==> config.mk <==
export PLATFORM = asap7
export DESIGN_NAME = l3_resp_tx
export DESIGN_NICKNAME = d
export VERILOG_FILES = /design/src/rtl/l3_resp_tx_pkg.sv /design/src/rtl/l3_resp_fifo.sv /design/src/rtl/l3_resp_tx.sv
export SDC_FILE = /design/constraint.sdc
export NUM_CORES = 1
export LEC_CHECK = 0
export BUFFER_PORTS_ARGS = -buffer_cell BUFx2_ASAP7_75t_R
export CAP_MARGIN = 20
export CORE_MARGIN = 1
export CORE_UTILIZATION = 45
export CORNER = TC
export CTS_BUF_LIST = BUFx2_ASAP7_75t_R
export DETAILED_ROUTE_END_ITERATION = 10
export GPL_TIMING_DRIVEN = 0
export PLACE_DENSITY_LB_ADDON = 0.05
export SYNTH_ARGS = -nofsm -noshare
export SYNTH_HDL_FRONTEND = slang
export SYNTH_SLANG_ARGS = --single-unit
==> constraint.sdc <==
# times in ps, capacitances in fF
create_clock -name clk -period 780 [get_ports clk]
set_input_delay 0 -clock clk [delete_from_list [all_inputs] [get_ports clk]]
set_output_delay 0 -clock clk [all_outputs]
set_load 2 [all_outputs]
==> src/rtl/l3_resp_tx_pkg.sv <==
// ---------------------------------------------------------------------------
// l3_resp_tx_pkg
// Shared definitions for the SPI layer-3 response path: the serial byte
// width, the default filler byte sent when no response is queued, and the
// serializer state encoding.
// ---------------------------------------------------------------------------
package l3_resp_tx_pkg;

    localparam int SPI_BYTE_W = 8;

    localparam logic [SPI_BYTE_W-1:0] IDLE_BYTE_DEF = 8'hFF;

    typedef enum logic {
        ST_IDLE  = 1'b0,
        ST_SHIFT = 1'b1
    } tx_state_t;

endpackage

==> src/rtl/l3_resp_fifo.sv <==
// ---------------------------------------------------------------------------
// l3_resp_fifo
// Synchronous first-word-fall-through byte FIFO with flush and a registered
// occupancy count. Besides the head entry it also exposes the entry behind
// the head, so a consumer that pops can reload in the same edge.
//
// Ports:
//   clk, rst_n    clock, asynchronous active-low reset
//   flush         empties the FIFO at the next edge (wins over push/pop)
//   push          write push_data (ignored when full and not popping)
//   push_data     byte to enqueue
//   pop           discard the head entry (ignored when empty)
//   head_data     current head entry (valid when !empty)
//   second_data   entry behind the head (valid when level >= 2)
//   level         number of bytes queued
//   full, empty   occupancy flags derived from level
// ---------------------------------------------------------------------------
module l3_resp_fifo
    import l3_resp_tx_pkg::*;
#(
    parameter int DEPTH = 4,
    parameter int LVL_W = $clog2(DEPTH + 1)
) (
    input  logic                  clk,
    input  logic                  rst_n,
    input  logic                  flush,
    input  logic                  push,
    input  logic [SPI_BYTE_W-1:0] push_data,
    input  logic                  pop,
    output logic [SPI_BYTE_W-1:0] head_data,
    output logic [SPI_BYTE_W-1:0] second_data,
    output logic [LVL_W-1:0]      level,
    output logic                  full,
    output logic                  empty
);

    localparam int PTR_W = $clog2(DEPTH);

    logic [SPI_BYTE_W-1:0] mem [DEPTH];
    logic [PTR_W-1:0]      rd_ptr;
    logic [PTR_W-1:0]      wr_ptr;
    logic                  push_ok;
    logic                  pop_ok;

    assign full  = (level == LVL_W'(DEPTH));
    assign empty = (level == '0);

    // A push into a full FIFO is fine as long as the head leaves in the
    // same edge: the write slot is then the slot being vacated.
    assign push_ok = push && (!full || pop);
    assign pop_ok  = pop && !empty;

    assign head_data   = mem[rd_ptr];
    assign second_data = mem[rd_ptr + PTR_W'(1)];

    // Storage array; no reset needed because level gates every read.
    always_ff @(posedge clk) begin
        if (push_ok && !flush) begin
            mem[wr_ptr] <= push_data;
        end
    end

    // Pointers wrap naturally since DEPTH is a power of two.
    always_ff @(posedge clk or negedge rst_n) begin
        if (!rst_n) begin
            rd_ptr <= '0;
            wr_ptr <= '0;
            level  <= '0;
        end else if (flush) begin
            rd_ptr <= '0;
            wr_ptr <= '0;
            level  <= '0;
        end else begin
            if (push_ok) begin
                wr_ptr <= wr_ptr + PTR_W'(1);
            end
            if (pop_ok) begin
                rd_ptr <= rd_ptr + PTR_W'(1);
            end
            case ({push_ok, pop_ok})
                2'b10:   level <= level + LVL_W'(1);
                2'b01:   level <= level - LVL_W'(1);
                default: level <= level;
            endcase
        end
    end

endmodule

==> src/rtl/l3_resp_tx.sv <==
// ---------------------------------------------------------------------------
// l3_resp_tx
// Buffers layer-3 response bytes and serializes them MSB-first onto the SPI
// slave MISO line (mode 0). CS and SCK arrive already synchronized into the
// clk domain: cs_active is a level, sck_shift a one-clk strobe per falling
// SCK edge. When nothing is queued the filler byte IDLE_BYTE is sent.
//
// Ports:
//   clk, rst_n     clock, asynchronous active-low reset
//   clr_core       synchronous flush of all queued responses
//   core_resp      response byte from the L3 response stage
//   core_resp_vld  core_resp valid; transfer on core_resp_vld & resp_rdy
//   resp_rdy       FIFO can accept a byte this cycle
//   cs_active      synchronized chip select, active high
//   sck_shift      shift strobe (SCK falling edge)
//   miso           serial data out, MSB first
//   miso_oe        MISO output enable
//   fifo_level     number of bytes queued
//   tx_done        one-clk pulse when a byte completes 8 shifts
//   tx_abort       one-clk pulse when CS drops in the middle of a byte
// ---------------------------------------------------------------------------
module l3_resp_tx
    import l3_resp_tx_pkg::*;
#(
    parameter int                    DEPTH     = 4,
    parameter logic [SPI_BYTE_W-1:0] IDLE_BYTE = IDLE_BYTE_DEF,
    parameter int                    LVL_W     = $clog2(DEPTH + 1)
) (
    input  logic                  clk,
    input  logic                  rst_n,
    input  logic                  clr_core,
    input  logic [SPI_BYTE_W-1:0] core_resp,
    input  logic                  core_resp_vld,
    output logic                  resp_rdy,
    input  logic                  cs_active,
    input  logic                  sck_shift,
    output logic                  miso,
    output logic                  miso_oe,
    output logic [LVL_W-1:0]      fifo_level,
    output logic                  tx_done,
    output logic                  tx_abort
);

    localparam logic [2:0] LAST_BIT = 3'(SPI_BYTE_W - 1);

    tx_state_t             state;
    logic [SPI_BYTE_W-1:0] shreg;
    logic [2:0]            bit_cnt;
    logic                  byte_valid;

    logic                  fifo_push;
    logic                  fifo_pop;
    logic [SPI_BYTE_W-1:0] fifo_head;
    logic [SPI_BYTE_W-1:0] fifo_second;
    logic                  fifo_full;
    logic                  fifo_empty;
    logic                  byte_end;
    logic [SPI_BYTE_W-1:0] load_byte;
    logic                  load_valid;

    // A byte completes on the eighth shift strobe while CS is still held;
    // a CS drop in the same cycle wins and the byte is not consumed.
    assign byte_end = (state == ST_SHIFT) && cs_active && sck_shift
                      && (bit_cnt == LAST_BIT);
    assign fifo_pop = byte_end && byte_valid && !clr_core;

    // Accept a new byte when there is room, including the slot freed by a
    // pop in this same edge, but never while a flush is in progress.
    assign resp_rdy  = (!fifo_full || fifo_pop) && !clr_core;
    assign fifo_push = core_resp_vld && resp_rdy;

    l3_resp_fifo #(
        .DEPTH (DEPTH),
        .LVL_W (LVL_W)
    ) u_fifo (
        .clk         (clk),
        .rst_n       (rst_n),
        .flush       (clr_core),
        .push        (fifo_push),
        .push_data   (core_resp),
        .pop         (fifo_pop),
        .head_data   (fifo_head),
        .second_data (fifo_second),
        .level       (fifo_level),
        .full        (fifo_full),
        .empty       (fifo_empty)
    );

    // Select the byte the serializer loads next. Loads see the queue as it
    // stands before this edge's push; after a pop that means the entry behind
    // the head. A flush makes the queue count as empty, so the filler goes
    // out instead of stale data.
    always_comb begin
        load_byte  = IDLE_BYTE;
        load_valid = 1'b0;
        if (fifo_pop) begin
            if (fifo_level > LVL_W'(1)) begin
                load_byte  = fifo_second;
                load_valid = 1'b1;
            end
        end else if (!fifo_empty && !clr_core) begin
            load_byte  = fifo_head;
            load_valid = 1'b1;
        end
    end

    // Serializer FSM. miso/miso_oe are registered and always track the MSB
    // of the shift register value being written in the same edge.
    always_ff @(posedge clk or negedge rst_n) begin
        if (!rst_n) begin
            state      <= ST_IDLE;
            shreg      <= IDLE_BYTE;
            bit_cnt    <= '0;
            byte_valid <= 1'b0;
            miso       <= 1'b0;
            miso_oe    <= 1'b0;
            tx_done    <= 1'b0;
            tx_abort   <= 1'b0;
        end else begin
            tx_done  <= 1'b0;
            tx_abort <= 1'b0;
            case (state)
                ST_IDLE: begin
                    miso    <= 1'b0;
                    miso_oe <= 1'b0;
                    if (cs_active) begin
                        shreg      <= load_byte;
                        byte_valid <= load_valid;
                        bit_cnt    <= '0;
                        miso       <= load_byte[SPI_BYTE_W-1];
                        miso_oe    <= 1'b1;
                        state      <= ST_SHIFT;
                    end
                end
                ST_SHIFT: begin
                    if (!cs_active) begin
                        // Aborted byte stays queued for the next frame.
                        tx_abort <= (bit_cnt != '0);
                        bit_cnt  <= '0;
                        miso     <= 1'b0;
                        miso_oe  <= 1'b0;
                        state    <= ST_IDLE;
                    end else if (sck_shift) begin
                        if (bit_cnt == LAST_BIT) begin
                            tx_done    <= 1'b1;
                            shreg      <= load_byte;
                            byte_valid <= load_valid;
                            bit_cnt    <= '0;
                            miso       <= load_byte[SPI_BYTE_W-1];
                        end else begin
                            shreg   <= {shreg[SPI_BYTE_W-2:0], 1'b0};
                            bit_cnt <= bit_cnt + 3'd1;
                            miso    <= shreg[SPI_BYTE_W-2];
                        end
                    end
                end
                default: begin
                    state <= ST_IDLE;
                end
            endcase
            // A flush keeps the bits in flight but the byte no longer owns a
            // FIFO entry, so its completion must not pop.
            if (clr_core) begin
                byte_valid <= 1'b0;
            end
        end
    end

endmodule
==> qor.yml, run 1 <==
outcome: "complete, no violations"
rsz0062_at_grt: "no"
synth_cell_types: 36
cts_tree: "built"
synth-main-ff-cell: "DFFHQNx1"
num_vias: 3601
viasPerCell: 6.73
diodes: 0
avgSynthCellArea_sq_um: 0.126
drv_cap: 0
syn2layout_area_growth_pct: 17.9
setup_tns_ps: 0
synth-seq-area-share: 0.391
ys_warn_count: 1
die_w_microns: 12.1
drt_iter0_markers: 87
fin_crit_sh: 0.455
clockRootBuffer: "BUFx2"
cts_sinks: 55
track_usage: 0.0860
crit_path_max_fanout: 10
netlist_area_sq_um: 46.2
layout.cells.non_filler: 535
drcViolationCount: 0
portBuffers: 21
wl_per_cell_microns: 1.92
setup_viol: 0
crit_arrival_ps: 406
grt_pass1_wl_microns: 1630
relSlewSlack: 0.641
rows: 37
dieHeight_microns: 12.1
syn_inst: 368
postRouteWirelength_microns: 1030
path_class: "reg -> reg"
clk_pin_slew_ps: 51
grt_start_max_net_pins: 24
maxSlewViolCount: 0
synth_seq_cells: 55
period_needed_ps: 355
final_nets: 474
total_power_uw: 264
skew_ps: 7.51
tightest_slew_ps: 115
cp_data_required_time_ps: 831
finalWeightedCongestion: 0.525
cts_buffers: 5
crit_path_end_kind: "flop"
post-cts-setup-buffers: 0
dpl.cell_count: 485
reg2reg_depth: 7
power_per_cell_area_nw_per_um2: 4850
async_flop_share: 0.418
first_pass_iters: 3
layout_setup_ws_ps: 425
initial_core_util: 0.458
cts_buffer_depth: 2
post-route-cell-area_sq_um: 54.5
fill_cells: 588
ios: 22
die-area_sq_um: 147
antenna_left: 0
overflow: 0
placed_area_sq_um: 50.8
leakage_nw: 43.0
whs_path_depth: 5
start_kind: "flop"
cts.htree.levels: 2
first_global_vias: 3340
timing.fmax_mhz: 2820
cts.repair.resized: 0
dpl.hpwl_microns: 693
pre_cts_ws_ps: 435
hold_class: "in -> reg"
drive_above_1_share: 0.354
clk_latency_ps: 62
coreArea_sq_um: 101
peakVddDrop_mv: 1.26
hold_violations: 0
==> layout make-up <==
type	instances	area (sq um)	area share
Clock inverter	2	0.117	0.00214
Multi-Input combinational cell	239	24.1	0.442
Tie cell	23	1.01	0.0185
Sequential cell	55	18.1	0.331
Buffer	20	1.71	0.0313
Inverter	53	2.32	0.0426
Clock buffer	6	0.437	0.00803
Timing Repair Buffer	63	4.59	0.0843
Tap cell	74	2.16	0.0396
==> final timing paths <==
kind	from	to	slack [ps]
max	state$_DFF_PN0_	u_fifo.mem[2][4]$_DFFE_PP_	425
max in group asynchronous	rst_n	shreg[2]$_DFFE_PN1P_	705
min in group asynchronous	rst_n	tx_abort$_DFF_PN0_	10
min reg2reg	shreg[3]$_DFFE_PN1P_	shreg[3]$_DFFE_PN1P_	69
max reg2reg	state$_DFF_PN0_	u_fifo.mem[2][4]$_DFFE_PP_	425
min	sck_shift	bit_cnt[0]$_DFFE_PN0P_	5
==> worst max-delay path, cell delays in order, from the launching register on <==
cell	delay [ps]
DFFASRHQNx1	90
INVx1	29
AND5x1	44
OA211x2	43
BUFx3	31
NAND2x1	51
OA21x2	36
BUFx2	17
==> through the flow <==
step | hold slack (ps) | utilization
6_report | 5.06 | 0.540
5_1_grt | 4.23 | 0.540
4_1_cts | 0.0323 | 0.536
3_5_place_dp | 15.5 | 0.504
3_3_place_gp | 15.1 | 0.504
2_1_floorplan | -26.7 | -
==> cells in the mapped netlist (2+ instances only) <==
cell	number	area, sq um
OR2x2	5	0.437
OR5x1	2	0.233
OR3x1	8	0.700
INVx1	53	2.32
DFFASRHQNx1	23	8.72
AOI21x1	5	0.583
AND3x1	43	3.76
DFFHQNx1	32	9.33
AO21x1	41	3.59
AND4x1	2	0.204
BUFx3	2	0.175
OA211x2	36	4.20
NOR2x1	8	0.700
OA33x2	7	1.02
OAI21x1	3	0.350
BUFx2	15	1.09
AO32x1	2	0.233
XNOR2x2	2	0.321
AO221x2	2	0.321
NAND2x1	44	3.85
AND2x2	6	0.525
BUFx6f	3	0.437
NOR3x1	3	0.481
OA21x2	9	0.919
==> flip-flops by register name, summed over array words and instances (netlist names) <==
signal	cells
u_fifo.mem	32
shreg	7
bit_cnt	3
u_fifo.level	3
u_fifo.rd_ptr	2
u_fifo.wr_ptr	2
byte_valid	1
miso	1
miso_oe	1
state	1
tx_abort	1
tx_done	1
==> layout by cell type, fill, tap and decap left out, types with 2 or more instances in the layout <==
cell type,synthesis,final
BUFx3,2,2
AOI21x1,5,5
NOR3x1,3,3
AND4x1,2,2
BUFx6f,3,3
INVx1,53,54
OR3x1,8,8
AND2x2,6,6
AO221x2,2,2
NAND2x1,44,44
AND3x1,43,43
AO32x1,2,2
NOR2x1,8,8
OA21x2,9,9
DFFHQNx1,32,32
DFFASRHQNx1,23,23
OR2x2,5,5
XNOR2x2,2,2
BUFx2,15,84
AO21x1,41,41
OA33x2,7,7
OR5x1,2,2
OA211x2,36,36
TIEHIx1,1,23
OAI21x1,3,3
==> power by group <==
| group | internal (mW) | switching (mW) | total, mW |
|---|---|---|---|
| registers | 0.115 | 0.0165 | 0.131 |
| logic | 0.0525 | 0.0449 | 0.0975 |
| clock network | 0.00864 | 0.0267 | 0.0354 |
==> repair_timing <==
item / in CTS / in global routing
endpoints found under the setup margin: 0 / 0
hold buffers: 37 / 5
endpoints found under the hold margin: 67 / 13
==> per-layer routing <==
layer  vias to the layer above  GRT usage  wire length (microns)
M1                        1445          -                      -
M2                        2009      0.187                    406
M3                         133      0.196                    547
M4                          14     0.0177                     63
M5                           0     0.0136                     11
M6                           0          0                      0
M7                           -          0                      0
==> kinds of logic (layout without fill, tap and decap cells) <==
group | count (synthesis) | count (layout) | share of synthesized area
and+or+nand+nor | 127 | 127 | 0.252
AOI/OAI and AO/OA | 110 | 110 | 0.263
buffers and inverters | 73 | 144 | 0.0871
DFF | 55 | 55 | 0.391
xor gates and xnor gates | 2 | 2 | 0.00694
other | 1 | 23 | 0.000947
Note: power is estimated with default switching activity, not from simulation.
==> run 2, diff against run 1 <==
- clock period: 780 -> 302 ps (I/O delays scaled with it)
==> run 2 against run 1 <==
Against the previous run:
- the flow now finishes with violations (negative setup slack)
- flip-flop and latch count stayed put
- cell count is 1.3% higher
- clock-buffer cell count stayed put
- power grew to 2.6 times the previous value
- via count is 3.7% higher
- clock skew is 0.25 ps lower
- critical endpoint is now shreg[1]$_DFFE_PN1P_
- largest cell class unchanged
- largest power group unchanged
==> qor.yml, run 2 (synthesis results as in run 1) <==
postRouteWirelength_microns: 1060  # was 1030 microns
rsz0062_at_grt: "yes"  # was no
layout_setup_ws_ps: -2.69  # was 425 ps
ios: 22  # unchanged
hold_class: "in -> reg"  # unchanged
violations: "negative setup slack"
reg2reg_depth: 6  # was 7
post-route-cell-area_sq_um: 55.8  # was 54.5 sq um
maxSlewViolCount: 0  # unchanged
grt_start_max_net_pins: 24  # unchanged
clk_latency_ps: 61  # was 62 ps
wl_per_cell_microns: 1.96  # was 1.92 microns
r2r-start: "bit_cnt[1]$_DFFE_PN0P_"  # was state$_DFF_PN0_
period_needed_ps: 305  # was 355 ps
hold_violations: 0  # unchanged
cts.htree.levels: 2  # unchanged
clockRootBuffer: "BUFx2"  # unchanged
portBuffers: 21  # unchanged
coreArea_sq_um: 101  # unchanged
drv_cap: 0  # unchanged
hold_end: "u_fifo.mem[1][5]$_DFFE_PP_"  # was bit_cnt[0]$_DFFE_PN0P_
cts_buffer_depth: 2  # unchanged
crit_path_max_fanout: 8  # was 10
initial_core_util: 0.458  # unchanged
final_common_cell: "BUFx2"  # unchanged
final_util: 0.553  # was 0.540
path_cells: "BUFx6f > OR3x1 > OR5x1 > OR3x2 > OA33x2 > AO221x2"  # was INVx1 > AND5x1 > OA211x2 > BUFx3 > NAND2x1 > OA21x2 > BUFx2
timing.fmax_mhz: 3280  # was 2820 MHz
layout_common_cells: "78 x BUFx2, 53 x INVx1, 43 x AND3x1"  # was 84 x BUFx2, 54 x INVx1, 44 x NAND2x1
die-area_sq_um: 147  # unchanged
fill_cells: 585  # was 588
dpl.hpwl_microns: 699  # was 693 microns
placed_area_sq_um: 51.0  # was 50.8 sq um
first_pass_iters: 4  # was 3
drt_iter0_markers: 81  # was 87
syn2layout_area_growth_pct: 20.9  # was 17.9%
largest_register: "u_fifo.mem"  # unchanged
viasPerCell: 6.89  # was 6.73
setup_tns_ps: -3.38  # was 0 ps
grt_pass1_wl_microns: 1720  # was 1630 microns
finalWeightedCongestion: 0.528  # was 0.525
start_kind: "flop"  # unchanged
final-seq-area_sq_um: 18.1  # unchanged
worstReg2RegEnd: "shreg[1]$_DFFE_PN1P_"  # was u_fifo.mem[2][4]$_DFFE_PP_
cts_sinks: 55  # unchanged
slowest_stage: "DFFASRHQNx1"  # unchanged
multiInputGateArea_sq_um: 24.5  # was 24.1 sq um
largest_reg_flops: 32  # unchanged
overflow: 0  # unchanged
dieHeight_microns: 12.1  # unchanged
peakVddDrop_mv: 3.48  # was 1.26 mV
crit_path_end_kind: "flop"  # unchanged
outcome: "finished, violations left"  # was complete, no violations
whs_path_depth: 5  # unchanged
antenna_left: 0  # unchanged
clk_pin_slew_ps: 49  # was 51 ps
final_nets: 481  # was 474
setup_viol: 2  # was 0
r2r_slack_ps: -3  # was 425 ps
hold_start: "core_resp[5]"  # was sck_shift
drive_above_1_share: 0.376  # was 0.354
power_per_cell_area_nw_per_um2: 12200  # was 4850 nW/um^2
track_usage: 0.0903  # was 0.0860
cts_tree: "built"  # unchanged
cp_data_required_time_ps: 367  # was 831 ps
tightest_slew_ps: 115  # about the same
slowest_delay_ps: 70  # was 90 ps
die_w_microns: 12.1  # unchanged
total_power_uw: 684  # was 264 uW
relSlewSlack: 0.641  # about the same
path_class: "reg -> reg"  # unchanged
largestRegisters: "u_fifo.mem (32), shreg (7)"  # unchanged
cts_buffers: 5  # unchanged
leakage_nw: 45.2  # was 43.0 nW
fin_crit_sh: 1.01  # was 0.455
rows: 37  # unchanged
diodes: 0  # unchanged
crit_arrival_ps: 369  # was 406 ps
skew_ps: 7.27  # was 7.51 ps
drcViolationCount: 0  # unchanged
first_global_vias: 3484  # was 3340
num_vias: 3733  # was 3601
-- run 2: cell types whose count changed in the layout (fill, tap and decap cells not counted), sizes merged --
cell,before,now
BUF,89,96
-- run 2: worst max-delay path by stage --
stage / start / endpoint / slack (ps) / cells after the start
after CTS: bit_cnt[1]$_DFFE_PN0P_ / shreg[1]$_DFFE_PN1P_ / -9 / 7
final: bit_cnt[1]$_DFFE_PN0P_ / shreg[1]$_DFFE_PN1P_ / -3 / 6
after global routing: bit_cnt[2]$_DFFE_PN0P_ / u_fifo.level[2]$_DFFE_PN0P_ / -12 / 7
after detailed placement: state$_DFF_PN0_ / u_fifo.mem[3][1]$_DFFE_PP_ / -23 / 7
after global placement: state$_DFF_PN0_ / u_fifo.mem[0][5]$_DFFE_PP_ / -23 / 7
after floorplan: bit_cnt[1]$_DFFE_PN0P_ / shreg[1]$_DFFE_PN1P_ / 0.4 / 7
-- run 2: cell type report --
class | count | share of cell area
buffer | 19 | 0.0321
clock buffer | 6 | 0.00783
clock inverter | 2 | 0.00157
inverter | 53 | 0.0420
multi-input combinational | 239 | 0.438
sequential | 55 | 0.323
tap | 74 | 0.0387
tie | 23 | 0.0180
timing repair buffer | 71 | 0.0979
-- run 2: stage by stage --
| step | hold slack [ps] | setup WS [ps] | instances |
|---|---|---|---|
| 2_1_floorplan | -26.7 | 0.423 | 390 |
| 3_3_place_gp | 15.7 | -23.5 | 485 |
| 3_5_place_dp | 16.0 | -22.8 | 485 |
| 4_1_cts | 0.272 | -8.70 | 530 |
| 5_1_grt | 1.52 | -12.2 | 542 |
| 6_report | 5.06 | -2.69 | 542 |
-- run 2: what timing repair did --
item,4_1_cts,5_1_grt
resized for setup,6,5
pin swaps,8,4
endpoints found under the hold margin,66,8
hold buffers,31,5
setup buffers,6,6
cloned,0,2
setup endpoints to repair,42,25
-- run 2: layer usage --
metal  track usage  routed length (microns)
M7               0                        0
M6               0                        0
M5          0.0139                       13
M4          0.0177                       62
M3           0.197                      562
M2           0.208                      426
-- run 2: worst max-delay path: cells and delay by family, from the launching register on --
kind | cells | cell delay, ps
compound gates | 2 | 79
buf+inv | 1 | 23
flops | 1 | 70
simple gates | 3 | 133
-- run 2: report_power, final --
part	switching [mW]	leakage, nW	internal, mW
combinational	0.118	33.7	0.138
sequential	0.0422	11.0	0.296
clock	0.0676	0.460	0.0215
total	0.228	45.2	0.455
==> run 3, diff against run 2 <==
- CORE_UTILIZATION: 45 -> 35
- SLEW_MARGIN: not set -> 20
==> run 3 against run 2 <==
Against the previous run:
- the flow still finishes with violations (negative setup slack)
- die area rose by 24%
- clock power grew 8.2%
- clock-buffer cell count up 1
- critical path type unchanged
==> qor.yml, run 3 (synthesis results as in run 1) <==
clockRootBuffer: "BUFx2"  # unchanged
power_per_cell_area_nw_per_um2: 12300  # was 12200 nW/um^2
peakVddDrop_mv: 3.47  # was 3.48 mV
p_comb_frac: 0.373  # was 0.375
first_global_vias: 3413  # was 3484
violations: "negative setup slack"  # unchanged
maxSlewViolCount: 0  # unchanged
largestRegisters: "u_fifo.mem (32), shreg (7)"  # unchanged
hold_end: "u_fifo.mem[2][4]$_DFFE_PP_"  # was u_fifo.mem[1][5]$_DFFE_PP_
r2r_slack_ps: -0.5  # was -3 ps
largest_register: "u_fifo.mem"  # unchanged
leakage_nw: 45.4  # was 45.2 nW
r2r-start: "bit_cnt[2]$_DFFE_PN0P_"  # was bit_cnt[1]$_DFFE_PN0P_
fin_crit_sh: 1.00  # was 1.01
power_switching_uw: 234  # was 228 uW
layout.cells.non_filler: 554  # was 542
p_seq_frac: 0.488  # was 0.495
start_kind: "flop"  # unchanged
die_w_microns: 13.5  # was 12.1 microns
tightest_slew_ps: 114  # was 115 ps
drive_above_1_share: 0.381  # was 0.376
viasPerCell: 6.82  # was 6.89
cts_tree: "built"  # unchanged
drt_iter0_markers: 81  # unchanged
cts_buffer_depth: 2  # unchanged
dieHeight_microns: 13.5  # was 12.1 microns
skew_ps: 6.66  # was 7.27 ps
dpl.cell_count: 495  # was 485
rows: 42  # was 37
hold_start: "core_resp[4]"  # was core_resp[5]
cts_buffers: 5  # unchanged
whs_path_depth: 5  # unchanged
hold_class: "in -> reg"  # unchanged
wl_per_cell_microns: 2.08  # was 1.96 microns
layout_setup_ws_ps: -0.498  # was -2.69 ps
portBuffers: 21  # unchanged
final_util: 0.434  # was 0.553
crit_path_max_fanout: 8  # unchanged
drcViolationCount: 0  # unchanged
num_vias: 3778  # was 3733
fin_hold_ws_ps: 4.30  # was 5.06 ps
crit_arrival_ps: 371  # was 369 ps
clk_pin_slew_ps: 53  # was 49 ps
rsz0062_at_grt: "yes"  # unchanged
crit_path_end_kind: "flop"  # unchanged
cp_data_required_time_ps: 370  # was 367 ps
period_needed_ps: 302  # was 305 ps
finalWeightedCongestion: 0.540  # was 0.528
coreArea_sq_um: 130  # was 101 sq um
grt_pass1_wl_microns: 1750  # was 1720 microns
path_class: "reg -> reg"  # unchanged
initial_core_util: 0.356  # was 0.458
largest_reg_flops: 32  # unchanged
grt_start_max_net_pins: 24  # unchanged
cts_sinks: 55  # unchanged
die-area_sq_um: 182  # was 147 sq um
diodes: 0  # unchanged
postRouteWirelength_microns: 1150  # was 1060 microns
switching_share: 0.338  # was 0.334
setup_tns_ps: -0.498  # was -3.38 ps
internal-power_uw: 459  # was 455 uW
antenna_left: 0  # unchanged
dpl.hpwl_microns: 751  # was 699 microns
layout_common_cells: "80 x BUFx2, 51 x INVx1, 43 x AND3x1"  # was 78 x BUFx2, 53 x INVx1, 43 x AND3x1
relSlewSlack: 0.644  # was 0.641
outcome: "finished, violations left"  # unchanged
overflow: 0  # unchanged
timing.fmax_mhz: 3310  # was 3280 MHz
p_clk_frac: 0.139  # was 0.130
ios: 22  # unchanged
worstReg2RegEnd: "shreg[1]$_DFFE_PN1P_"  # unchanged
clk_latency_ps: 65  # was 61 ps
reg2reg_depth: 6  # unchanged
drv_cap: 0  # unchanged
track_usage: 0.0787  # was 0.0903
cts.htree.levels: 2  # unchanged
final_common_cell: "BUFx2"  # unchanged
syn2layout_area_growth_pct: 21.9  # was 20.9%
total_power_uw: 693  # was 684 uW
setup_viol: 1  # was 2
final_nets: 483  # was 481
first_pass_iters: 4  # unchanged
hold_violations: 0  # unchanged
## run 3: cell types whose count changed in the layout (fill, tap and decap cells not counted)
cell	before	now
BUFx2	78	80
INVx1	53	51
INVx2	2	3
NAND2x1	40	41
## run 3: through the flow
step,setup slack [ps],area (sq um)
after floorplan,0.423,47.4
after detailed placement,-24.2,51.3
final,-0.498,56.3
after global routing,-7.22,56.3
after CTS,-11.0,55.4
after global placement,-25.6,51.3
## run 3: critical path, cell delays in order (launching register included)
cell,delay (ps)
DFFASRHQNx1,71
BUFx6f,23
OR3x1,28
OR5x1,48
OR3x2,54
OA33x2,44
AO221x2,34
## run 3: cell type report
cell class	count	area [sq um]
Multi-Input combinational cell	240	24.6
Buffer	19	1.79
Tie cell	23	1.01
Timing Repair Buffer	72	5.54
Sequential cell	55	18.1
Tap cell	84	2.45
Clock inverter	1	0.0583
Clock buffer	7	0.510
Inverter	53	2.35
Fill cell	719	73.5
## run 3: power groups by stage
stage | clock (mW) | sequential (mW) | combinational (mW)
6_report | 0.0964 | 0.338 | 0.259
4_1_cts | 0.0973 | 0.339 | 0.252
3_3_place_gp | 0 | 0.349 | 0.238
5_1_grt | 0.103 | 0.343 | 0.273
3_5_place_dp | 0 | 0.349 | 0.239
2_1_floorplan | 0 | 0.345 | 0.205
## run 3: worst max-delay path by stage
stage                                       endpoint                    from  cells after the start  slack, ps
after floorplan                 shreg[1]$_DFFE_PN1P_  bit_cnt[1]$_DFFE_PN0P_                      7        0.4
after global placement    u_fifo.mem[3][1]$_DFFE_PP_         state$_DFF_PN0_                      7        -26
after detailed placement  u_fifo.mem[3][1]$_DFFE_PP_         state$_DFF_PN0_                      7        -24
after CTS                       shreg[1]$_DFFE_PN1P_  bit_cnt[2]$_DFFE_PN0P_                      7        -11
after global routing            shreg[1]$_DFFE_PN1P_  bit_cnt[2]$_DFFE_PN0P_                      6         -7
final                           shreg[1]$_DFFE_PN1P_  bit_cnt[2]$_DFFE_PN0P_                      6       -0.5
## run 3: metal layers
layer	track usage	share of wire	vias up	routed length, microns
M1	-	-	1464	-
M2	0.183	0.43	2119	496
M3	0.160	0.48	174	557
M4	0.0223	0.065	21	75
M5	0.0185	0.020	0	23
M6	0	0	0	0
M7	0	0	-	0
## run 3: timing repair
action                                  CTS  global route
gates cloned                              0             2
setup buffers                             7             6
resized for setup                         5             7
hold buffers                             37             0
hold endpoints to repair                 67             0
pin swaps                                13             3
endpoints found under the setup margin   43            34
